**config.mk**
```make
export PLATFORM = asap7
export DESIGN_NAME = onehot_decoder_fifo
export DESIGN_NICKNAME = d
export VERILOG_FILES = /design/src/rtl/onehot_decoder_fifo.sv
export SDC_FILE = /design/constraint.sdc
export NUM_CORES = 1
export LEC_CHECK = 0
export ABC_CLOCK_PERIOD_IN_PS = 400
export BUFFER_PORTS_ARGS = -buffer_cell BUFx2_ASAP7_75t_R
export CELL_PAD_IN_SITES_DETAIL_PLACEMENT = 1
export CELL_PAD_IN_SITES_GLOBAL_PLACEMENT = 1
export CORE_ASPECT_RATIO = 1.75
export CORE_MARGIN = 1
export CORE_UTILIZATION = 38
export CORNER = WC
export CTS_CLUSTER_SIZE = 12
export DETAILED_ROUTE_END_ITERATION = 6
export PLACE_DENSITY_LB_ADDON = 0.1
export SLEW_MARGIN = 15
export SYNTH_ARGS = -nofsm -noshare
export SYNTH_HDL_FRONTEND = slang
export SYNTH_SLANG_ARGS = --single-unit
```
**constraint.sdc**
```tcl
# times in ps, capacitances in fF
create_clock -name clk -period 400 [get_ports clk]
set_clock_uncertainty 15 [all_clocks]
set_input_delay 40 -clock clk [delete_from_list [all_inputs] [get_ports clk]]
set_output_delay 40 -clock clk [all_outputs]
set_load 2 [all_outputs]
```
**src/rtl/onehot_decoder_fifo.sv**
```systemverilog
// Buffered 2-to-4 decoder: {v, code} entries go through a DEPTH-entry FIFO and are delivered one-hot.
// Optional per-line delivery counters are built when ONEHOT_DEC_HIT_CNT_EN is defined.
module onehot_decoder_fifo #(
    parameter int DEPTH = 4,
    parameter int CNT_W = 8
) (
    input  logic                     clk,
    input  logic                     rst_n,
    input  logic                     in_valid,
    output logic                     in_ready,
    input  logic [1:0]               in_code,
    input  logic                     in_v,
    output logic                     out_valid,
    input  logic                     out_ready,
    output logic [3:0]               out_d,
    output logic                     out_none,
    output logic [$clog2(DEPTH):0]   level,
    input  logic                     clr_cnt,
    output logic [4*CNT_W-1:0]       hit_cnt
);
    localparam int AW = $clog2(DEPTH);
    localparam logic [AW:0] FULL_LVL = (AW+1)'(DEPTH);

    logic [2:0]    mem_q [DEPTH];
    logic [AW-1:0] wr_ptr_q, wr_ptr_d;
    logic [AW-1:0] rd_ptr_q, rd_ptr_d;
    logic [AW:0]   level_q, level_d;
    logic          push, pop;
    logic [2:0]    head;

    // Handshakes depend only on registered occupancy, never on the peer's valid/ready.
    assign in_ready  = (level_q != FULL_LVL);
    assign out_valid = (level_q != '0);
    assign push      = in_valid && in_ready;
    assign pop       = out_valid && out_ready;
    assign head      = mem_q[rd_ptr_q];
    assign level     = level_q;

    always_comb begin
        out_d    = 4'b0000;
        out_none = 1'b0;
        if (out_valid) begin
            out_d    = head[2] ? (4'b0001 << head[1:0]) : 4'b0000;
            out_none = !head[2];
        end
    end

    always_comb begin
        wr_ptr_d = wr_ptr_q;
        rd_ptr_d = rd_ptr_q;
        level_d  = level_q;
        if (push) wr_ptr_d = wr_ptr_q + 1'b1;
        if (pop)  rd_ptr_d = rd_ptr_q + 1'b1;
        case ({push, pop})
            2'b10:   level_d = level_q + 1'b1;
            2'b01:   level_d = level_q - 1'b1;
            default: level_d = level_q;
        endcase
    end

    always_ff @(posedge clk) begin
        if (!rst_n) begin
            wr_ptr_q <= '0;
            rd_ptr_q <= '0;
            level_q  <= '0;
        end else begin
            wr_ptr_q <= wr_ptr_d;
            rd_ptr_q <= rd_ptr_d;
            level_q  <= level_d;
        end
    end

    // Storage has no reset; a write during reset lands in a slot that is then considered empty.
    always_ff @(posedge clk) begin
        if (push) mem_q[wr_ptr_q] <= {in_v, in_code};
    end

`ifdef ONEHOT_DEC_HIT_CNT_EN
    logic [CNT_W-1:0] cnt_q [4];

    for (genvar k = 0; k < 4; k++) begin : g_cnt
        always_ff @(posedge clk) begin
            if (!rst_n || clr_cnt) begin
                cnt_q[k] <= '0;
            end else if (pop && head[2] && (head[1:0] == 2'(k)) && (cnt_q[k] != '1)) begin
                cnt_q[k] <= cnt_q[k] + 1'b1;
            end
        end
        assign hit_cnt[k*CNT_W +: CNT_W] = cnt_q[k];
    end
`else
    logic unused_clr;
    assign unused_clr = clr_cnt;
    assign hit_cnt    = '0;
`endif

endmodule

```
# == After elaboration in Yosys (flattened, before gate mapping) ==
# Memory sizes are Yosys's and may differ from the RTL's. A register that Yosys moved wholly into a read port is not among the register bits.
# Cells that the tools add are included.
# totals
n_memories,1
in_bits,8
ram_bits,12
regBits,7
# memory_table
name,depth,word_bits,read_ports,rd_ports_with_merged_regs,write_ports,line,source
mem_q,4,3,1,1,1,24,logic [2:0] mem_q [DEPTH];
# classes
n_eq_ne,3
shift,1
n_mux,8
n_reduce_logical,5
addsub,4
# op_table
cell,count
4-bit two-way mux,2
3-bit one-hot mux with 2 select lines,1
2-bit by 1-bit adder with 2-bit output (second input constant),2
2-bit two-way mux,2
1-bit by 2-bit << shifter with 4-bit output (first input constant),1
3-bit by 1-bit adder with 3-bit output (second input constant),1
1-bit two-way mux,3
3-bit != test (second input constant),1
3-bit nonzero test,1
3-bit by 1-bit subtractor with 3-bit output (second input constant),1
2-bit by 1-bit equality test with 1-bit output (second input constant),1
2-bit equality test (second input constant),1
1-bit logical AND,2
2-bit nonzero test,1
1-bit logical NOT,1

# == Depth between registers and ports, before layout ==
# Gate-level depths: netlist of the first run.
# logic_depth
word_depth,4
ltp_mapped,6
depth_no_buf,4

# == Worst setup path before layout of the first run ==
# Ideal clock, no wire load.
# synth_path
kind,register to output
start,reg with a tool-made name
end,out out_d[0]
path_slack_ps,80.7
arrival_time_ps,264.3
required_time_ps,345.0
path_stages_with_launch,6
path_cell_list,DFFHQNx1 > BUFx6f > INVx1 > AO211x2 > AND2x2 > AND3x1
# synth_lines
element,line,source
to (decl),15,"output logic [3:0] out_d,"

==> out/qor.txt, run 1 <==
Crit. End Element - primary output
P per Cell Area - 6687 nW/um2
Peak supply drop - 2.304 mV
Clock Tree Root - BUFx2
HPWL Detailed - 301.3 um
GRT Total Usage - 5.626%
Die Width - 7.266 um
M3 Use GR - 12.71%
CP startpoint kind - register
R2R Path End - level[1]
Critical path arrival - 369 ps
Die ar. - 81.50 um2
Fin area - 21.08 um2
Largest net degree at the start of global routing - 12
Syn Area/Cell - 0.1146 um2
Pre-CTS setup slack - 46.43 ps
Placed inst area - 20.24 um2
FF-to-FF Start - level[0]
Clock Tree Buf Depth - 2
Grt M4 use - 2.046%
ANT cells - 0
Register area share after synthesis - 33.20%
Share of power burned in registers - 52.4%
Num CTS Buffers - 3
Starting DRT DRC Count - 12
Leak pwr - 0.2324 uW
Hold Path Cell Cnt - 4
I/O pins - 50
Slowest stage delay, CP - 90 ps
Commonest cells in the netlist - BUFx2 (32), DFFHQNx1 (21), INVx1 (18)
CTS H-Tree Depth - 1
FMAX - 2357 MHz
Worst path required time - 345 ps
Final setup viols - 5
Clock-pin slew on the worst setup and hold paths - 52 ps
First-pass GRT wire length - 570 um
Worst slew pin tran - 94.82 ps
DR DRC count - 0
Async S/R FF share, synth - 0%
Reg-to-reg slack, setup - 59 ps
Setup Crit Path Kind - register to primary output
RSZ-0062 raised after global routing - yes
Row count - 33
Combinational share of power - 32.0%
Hold Path Origin - out_ready
Sw Ratio - 30.33%
Count of different cell masters after synthesis - 28
Internal power - 97.99 uW
Via Count - 1196
Period utilisation layout - 106.1%
Gp weighted congestion - 0.5119
GRT Residual Overflow - 0
Core footprint - 46.67 um2
Clk Latency, worst-skew pair - 69 ps
#FFs+latches synth - 21
Area leader, netlist - DFFHQNx1
Hold WC Path Type - input pin to register
Main flop type after synthesis - DFFHQNx1
Sw power - 42.76 uW
Initial core utilization - 39.52%
Fin. Hold Viols - 0
Headroom to the max-slew limit - 70.37%
CTS tree - built
Synthesized area - 18.44 um2
Slowest library cell on the worst path - DFFHQNx1
Final Critical Period - 424.2 ps
Port Buffers - 16
Drt pass-1 iters - 2
Detailed-route vias per instance - 4.803
DR WL/cell - 1.414 um
Synth top area cells - DFFHQNx1 (33%), BUFx2 (13%), AND3x1 (6.2%)
Final setup TNS - -105.4 ps
Drt total wl - 352 um
Worst Setup Slack, final - -24.24 ps
GRT Max-Usage Layer - M3
Post-synthesis cell count - 161
M2 usage - 8.437%
Clock Sinks - 21
# Max-Cap Violations - 0
Layout Nets - 192
Area grow syn2layout - 14.31%
Share of layout cells above drive strength 1 - 36.61%
Crit-path max FO - 11
Failing checks - setup timing
Die H - 11.22 um
Crit path cell chain - BUFx6f, NAND2x2, OA211x2, OA21x2, AND3x1, BUFx3
Routed Antenna Nets - 0
Final Slew Violations - 0
Status - finished with violations
Vias in the first global route - 1290
Worst-case reg-to-reg path depth - 5
Clock power share - 15.6%
Ys Warns - 1
Top-count cell post-synth - BUFx2
Top-area cell type share of the netlist area - 33.20%
[power by group through the flow]
stage          sequential, uW  clock (uW)  combinational, uW
2_1_floorplan            75.1           0               42.3
3_3_place_gp             76.5           0               42.6
3_5_place_dp             76.6           0               43.3
4_1_cts                  74.2        22.6               45.3
5_1_grt                  74.7        24.2               47.8
6_report                 73.9        22.0               45.1
[logic make-up (layout without fill, tap and decap cells)]
logic type / count (synthesis) / count (layout) / synth area share (%)
buffers and inverters: 57 / 48 / 20.55
and+or+nand+nor: 47 / 47 / 23.56
AOI/OAI and AO/OA: 32 / 32 / 19.68
DFF: 21 / 21 / 33.20
xor gates and xnor gates: 3 / 3 / 2.767
other: 1 / 32 / 0.2372
[worst max-delay path: cells and delay by family (launching register included)]
family | cells | cell delay [ps]
buffers and inverters | 2 | 70
flip-flops | 1 | 90
AO/OA/AOI/OAI | 2 | 83
AND/OR/NAND/NOR | 2 | 56
[flip-flops by register name, summed over array words and instances, names as in the netlist, named ones only]
| name | cells |
|---|---|
| wr_ptr_q | 2 |
| rd_ptr_q | 2 |
| mem_q | 12 |
| level | 3 |
[worst max path at each step]
stage	endpoint	depth (start not counted)	from
5_1_grt	out_d[1]	6	register
3_3_place_gp	out_d[1]	6	register
4_1_cts	out_d[2]	6	register
6_report	out_d[2]	6	register
2_1_floorplan	out_d[0]	5	register
3_5_place_dp	out_d[2]	5	level[0]
[routing by layer]
| layer | share of wire, % | routed length, um |
|---|---|---|
| M2 | 28 | 100 |
| M3 | 55 | 194 |
| M4 | 6.5 | 23 |
| M5 | 9.4 | 33 |
| M6 | 0 | 0 |
| M7 | 0 | 0 |
[cells in the final DEF (no fill, tap or decap), types with 4 or more instances in the layout]
master	Yosys	routed
DFFHQNx1	21	21
AND3x1	13	13
BUFx3	3	5
INVx1	18	18
AO21x1	8	8
AND2x2	6	6
AO21x2	6	6
OA211x2	9	9
TIELOx1	1	32
OR2x2	4	4
NAND2x1	8	7
NOR2x1	9	9
BUFx2	32	22
[final cells by class]
cell class	count	area, um2
inverters	20	0.9040
tie cells	32	1.400
repair buffers	24	1.895
fillers	348	25.59
flip-flops and latches	21	6.124
well taps	66	1.925
multi-input cells	82	8.544
clock buffers	4	0.2916
[stage by stage]
step / instances / util (%) / hold WS [ps] / power (uW)
6_report: 249 / 45.17 / 14.60 / 141.0
5_1_grt: 249 / 45.17 / 14.07 / 146.7
4_1_cts: 249 / 45.17 / 13.08 / 142.0
3_5_place_dp: 240 / 43.36 / 75.49 / 119.9
3_3_place_gp: 240 / 43.36 / 75.32 / 119.1
2_1_floorplan: 192 / - / 27.86 / 117.4
[what timing repair did]
action,CTS,global route
setup buffers,1,0
hold endpoints to repair,14,0
setup endpoints to repair,5,5
cloned,0,0
gates resized for setup,8,0
hold buffers,4,0
Power figures use the tool's default switching activity.
==> run 2, diff against run 1 <==
--- a/config.mk
+++ b/config.mk
@@ -5,13 +5,13 @@
 export SDC_FILE = /design/constraint.sdc
 export NUM_CORES = 1
 export LEC_CHECK = 0
-export ABC_CLOCK_PERIOD_IN_PS = 400
+export ABC_CLOCK_PERIOD_IN_PS = 518
 export BUFFER_PORTS_ARGS = -buffer_cell BUFx2_ASAP7_75t_R
 export CELL_PAD_IN_SITES_DETAIL_PLACEMENT = 1
 export CELL_PAD_IN_SITES_GLOBAL_PLACEMENT = 1
 export CORE_ASPECT_RATIO = 1.75
 export CORE_MARGIN = 1
-export CORE_UTILIZATION = 38
+export CORE_UTILIZATION = 41
 export CORNER = WC
 export CTS_CLUSTER_SIZE = 12
 export DETAILED_ROUTE_END_ITERATION = 6
==> constraint.sdc (replaced) <==
# times in ps, capacitances in fF
create_clock -name clk -period 518 [get_ports clk]
set_clock_uncertainty 15 [all_clocks]
set_input_delay 51.8 -clock clk [delete_from_list [all_inputs] [get_ports clk]]
set_output_delay 51.8 -clock clk [all_outputs]
set_load 2 [all_outputs]
==> run 2 against run 1 <==
Effect of this change:
- the run now ends clean
- count of clock-buffer cells in the layout unchanged
- critical path depth fell by 1
- sequential share of layout area is 0.89 points higher
- first-iteration DRC count shrank 75%
- largest cell class unchanged
- largest power group unchanged
==> out/qor.txt, run 2 (synthesis results as in run 1) <==
Drt pass-1 iters - 2
Final setup TNS - 0 ps
Share of power burned in registers - 53.2%
Die ar. - 76.87 um2
Clock-pin slew on the worst setup and hold paths - 55 ps
Hold Path Origin - in_code[0]
FF-to-FF Start - level[1]
Hold Path Cell Cnt - 2
Headroom to the max-slew limit - 57.34%
Layout Cells excl Fill - 242
Sw Ratio - 30.18%
Crit-path max FO - 11
Hold WC Path Type - input pin to register
Seq. cell area - 6.124 um2
Layout Nets - 187
FMAX - 2123 MHz
Clock Tree Root - BUFx2
Die H - 10.87 um
Critical path arrival - 404 ps
Buf/Inv on CP - 1
Port Buffers - 16
Slowest stage delay, CP - 142 ps
Final Critical Period - 471.1 ps
Sw power - 32.44 uW
GRT Residual Overflow - 0
Crit path cell chain - AND2x2, AO211x2, AND2x2, AND3x1, BUFx2
Slowest library cell on the worst path - DFFHQNx1
Num CTS Buffers - 3
# Max-Cap Violations - 0
Status - completed
GRT Total Usage - 5.404%
First-pass GRT wire length - 530 um
R2R Path End - rd_ptr_q[1]
Commonest cells after routing, fill and taps aside - TIELOx1 (32), BUFx2 (23), DFFHQNx1 (21)
Via Count - 1154
Worst path required time - 451 ps
Crit. End Element - primary output
Largest reg by FF count - mem_q
Combinational share of power - 30.7%
Pre-CTS setup slack - 128.2 ps
Starting DRT DRC Count - 3
Worst Setup Slack, final - 46.92 ps
Largest register FFs - 12
Period utilisation layout - 90.94%
HPWL Detailed - 282.2 um
Reg-to-reg slack, setup - 176 ps
Fin. Hold Viols - 0
CP top delay family - flip-flops
Fin area - 20.46 um2
Die Width - 7.070 um
Gp weighted congestion - 0.5115
Clock power share - 16.0%
Final Slew Violations - 0
I/O pins - 50
Multi-input gate area - 8.486 um2
Placed inst area - 20.02 um2
Initial core utilization - 42.51%
ANT cells - 0
Number of fillers in the final layout - 332
P per Cell Area - 5255 nW/um2
Cells after DPL - 236
Clock Tree Buf Depth - 2
Worst-case reg-to-reg path depth - 4
Routed Antenna Nets - 0
Vias in the first global route - 1227
Clock Sinks - 21
Crit-path most repeated cell - AND2x2
Row count - 32
Area grow syn2layout - 10.91%
Largest net degree at the start of global routing - 12
Peak supply drop - 1.824 mV
CP startpoint kind - register
Worst slew pin tran - 136.5 ps
Most common cell after layout, fill and taps aside - TIELOx1
Final setup viols - 0
Core footprint - 43.39 um2
Clk Latency, worst-skew pair - 69 ps
CTS tree - built
Internal power - 74.84 uW
Share of layout cells above drive strength 1 - 34.27%
RSZ-0062 raised after global routing - no
Leak pwr - 0.2178 uW
CTS H-Tree Depth - 1
DR DRC count - 0
DR WL/cell - 1.343 um
Sink of the worst hold path - mem_q[3][0]
Drt total wl - 325 um
Detailed-route vias per instance - 4.769
Setup Crit Path Kind - register to primary output
-- run 2: power groups by stage --
| stage | Combinational [uW] | Clock (uW) | Sequential [uW] |
|---|---|---|---|
| final | 33.1 | 17.2 | 57.2 |
| after floorplan | 32.7 | 0 | 58.0 |
| after detailed placement | 32.9 | 0 | 59.1 |
| after global routing | 35.3 | 18.7 | 57.9 |
| after CTS | 33.1 | 17.5 | 57.4 |
| after global placement | 32.3 | 0 | 59.1 |
-- run 2: routing by layer --
metal / routed length (um) / up-vias / GRT usage (%) / part of all wire [%]
M1: - / 483 / - / -
M7: 0 / - / 0 / 0
M5: 24 / 0 / 3.135 / 7.4
M3: 184 / 60 / 13.08 / 57
M6: 0 / 0 / 0 / 0
M4: 20 / 33 / 1.848 / 6.2
M2: 95 / 578 / 7.726 / 29
-- run 2: worst reg2reg max path: cells and delay by family (launching register included) --
kind	cells	stage delay [ps]
and+or+nand+nor	3	149
DFF	1	126
xor gates and xnor gates	1	34
-- run 2: metrics by stage --
step,hold WS [ps],total power (uW),utilization [%]
2_1_floorplan,39.66,90.75,-
3_3_place_gp,81.79,91.37,46.14
3_5_place_dp,82.66,92.00,46.14
4_1_cts,1.069,108.0,46.81
5_1_grt,3.286,111.9,47.14
6_report,5.629,107.5,47.14
-- run 2: worst max-delay path by stage --
stage                     slack (ps)       end  cells past startpoint      from
after CTS                         40  out_d[0]                      5  register
after floorplan                  187  out_d[0]                      5  register
final                             47  out_d[0]                      5  register
after global placement           132  out_d[1]                      5  register
after global routing              24  out_d[0]                      5  register
after detailed placement         128  out_d[1]                      5  register
-- run 2: timing repair --
action	CTS	global route
endpoints found under the hold margin	0	2
setup buffers	0	0
hold buffers	0	2
gates resized for setup	0	0
-- run 2: final cells by class --
type	count	share of cell area [%]
multi-input combinational	82	41.48
sequential	21	29.94
tap	64	9.123
tie	32	6.842
timing repair buffer	19	6.771
inverter	20	4.419
clock buffer	4	1.426
==> run 3, diff against run 2 <==
--- a/config.mk
+++ b/config.mk
@@ -11,11 +11,11 @@
 export CELL_PAD_IN_SITES_GLOBAL_PLACEMENT = 1
 export CORE_ASPECT_RATIO = 1.75
 export CORE_MARGIN = 1
-export CORE_UTILIZATION = 41
+export CORE_UTILIZATION = 35
 export CORNER = WC
 export CTS_CLUSTER_SIZE = 12
 export DETAILED_ROUTE_END_ITERATION = 6
-export PLACE_DENSITY_LB_ADDON = 0.1
+export PLACE_DENSITY = 0.85
 export SLEW_MARGIN = 15
 export SYNTH_ARGS = -nofsm -noshare
 export SYNTH_HDL_FRONTEND = slang
==> run 3 against run 2 <==
Effect of this change:
- critical path depth did not move
- first-iteration DRC count rose to 3.0 times the previous value
- count of clock-buffer cells in the layout did not move
- non-clock buffer count rose by 1
- cell area rose by 1.9%
- largest cell class unchanged
- highest routed layer unchanged
==> out/qor.txt, run 3 (synthesis results as in run 1) <==
Final core occ - 40.42%
Commonest cells after routing, fill and taps aside - TIELOx1 (32), BUFx2 (23), DFFHQNx1 (21)
RSZ-0062 raised after global routing - no
Via Count - 1110
Starting DRT DRC Count - 9
ANT cells - 0
Core footprint - 51.54 um2
Most common cell after layout, fill and taps aside - TIELOx1
Hold WC Path Type - input pin to register
CTS tree - built
Die ar. - 86.86 um2
Final Critical Period - 472.6 ps
Clock Sinks - 21
Slowest stage delay, CP - 142 ps
Crit-path max FO - 11
Worst slew pin tran - 137.1 ps
Drt pass-1 iters - 2
Number of fillers in the final layout - 362
Clock Tree Root - BUFx2
Clock-pin slew on the worst setup and hold paths - 55 ps
# Max-Cap Violations - 0
DR DRC count - 0
Final Slew Violations - 0
Port Buffers - 16
Share of layout cells above drive strength 1 - 34.64%
Drt total wl - 295 um
Buf/Inv on CP - 1
Worst path required time - 451 ps
Crit path cell chain - AND2x2, AO211x2, AND2x2, AND3x1, BUFx2
Detailed-route vias per instance - 4.458
Status - completed
Num CTS Buffers - 3
Fin area - 20.83 um2
Period utilisation layout - 91.24%
Headroom to the max-slew limit - 57.15%
Seq. cell area - 6.124 um2
Final setup viols - 0
Layout Nets - 188
GRT Total Usage - 4.253%
Reg-to-reg slack, setup - 149 ps
Largest register FFs - 12
First-pass GRT wire length - 493 um
Multi-input gate area - 8.486 um2
P per Cell Area - 5407 nW/um2
Peak supply drop - 1.768 mV
Setup Crit Path Kind - register to primary output
Post-cts gate resize count - 0
Row count - 35
Leak pwr - 0.2214 uW
CP startpoint kind - register
Critical path arrival - 406 ps
CP top delay family - flip-flops
Area grow syn2layout - 12.96%
Routed Antenna Nets - 0
Clk Latency, worst-skew pair - 70 ps
Slowest library cell on the worst path - DFFHQNx1
Largest reg by FF count - mem_q
Crit. End Element - primary output
Crit-path most repeated cell - AND2x2
GRT Residual Overflow - 0
Gp weighted congestion - 0.5036
Die Width - 7.487 um
Final setup TNS - 0 ps
FMAX - 2116 MHz
Largest net degree at the start of global routing - 13
DR WL/cell - 1.185 um
Placed inst area - 20.12 um2
Die H - 11.60 um
Vias in the first global route - 1212
CTS H-Tree Depth - 1
I/O pins - 50
Fin. Hold Viols - 0
Clock Tree Buf Depth - 2
Initial core utilization - 35.79%
HPWL Detailed - 258 um
run 3: routing by layer:
metal	vias to the layer above	GRT usage (%)	routed length [um]
M7	-	0	0
M4	25	1.813	18
M3	52	9.322	149
M5	0	2.015	18
M6	0	0	0
M1	485	-	-
M2	548	7.459	108
run 3: worst paths after layout:
check / from / end / cells after the start
worst min-delay path: out_ready / rd_ptr_q[0] / 4
worst min register to register: mem_q[2][2] / mem_q[2][2] / 2
worst max register to register: level[2] / register / 4
worst max-delay path: register / out_d[1] / 5
run 3: cell type report:
class,instances,share of cell area [%]
Clock buffer,4,2.029
Sequential cell,21,29.39
Tap cell,70,9.797
Tie cell,32,6.718
Multi-Input combinational cell,82,40.73
Inverter,20,4.339
Timing Repair Buffer,20,6.998
run 3: repair_timing:
action / 4_1_cts / 5_1_grt
hold buffers: 1 / 3
hold endpoints to repair: 2 / 6
setup buffers: 0 / 0
run 3: metrics by stage:
stage | power (uW) | worst slack, ps | std cells | hold WS [ps]
after global routing | 117.3 | 26.06 | 249 | 24.59
after detailed placement | 92.01 | 130.3 | 241 | 82.10
after global placement | 91.44 | 133.4 | 241 | 81.55
final | 112.7 | 45.36 | 249 | 23.91
after floorplan | 90.75 | 186.9 | 192 | 39.66
after CTS | 113.2 | 41.55 | 246 | 2.016
run 3: power breakdown:
part           internal, uW  switching, uW
clock network          11.0           11.3
logic                  17.5           15.3
registers              51.3           6.03
run 3: worst register-to-register path, stage delays in order, from the launching register on:
cell and delay (ps):
DFFHQNx1 143, AND3x2 86, OR3x2 42, XOR2x1 34, AND2x4 32
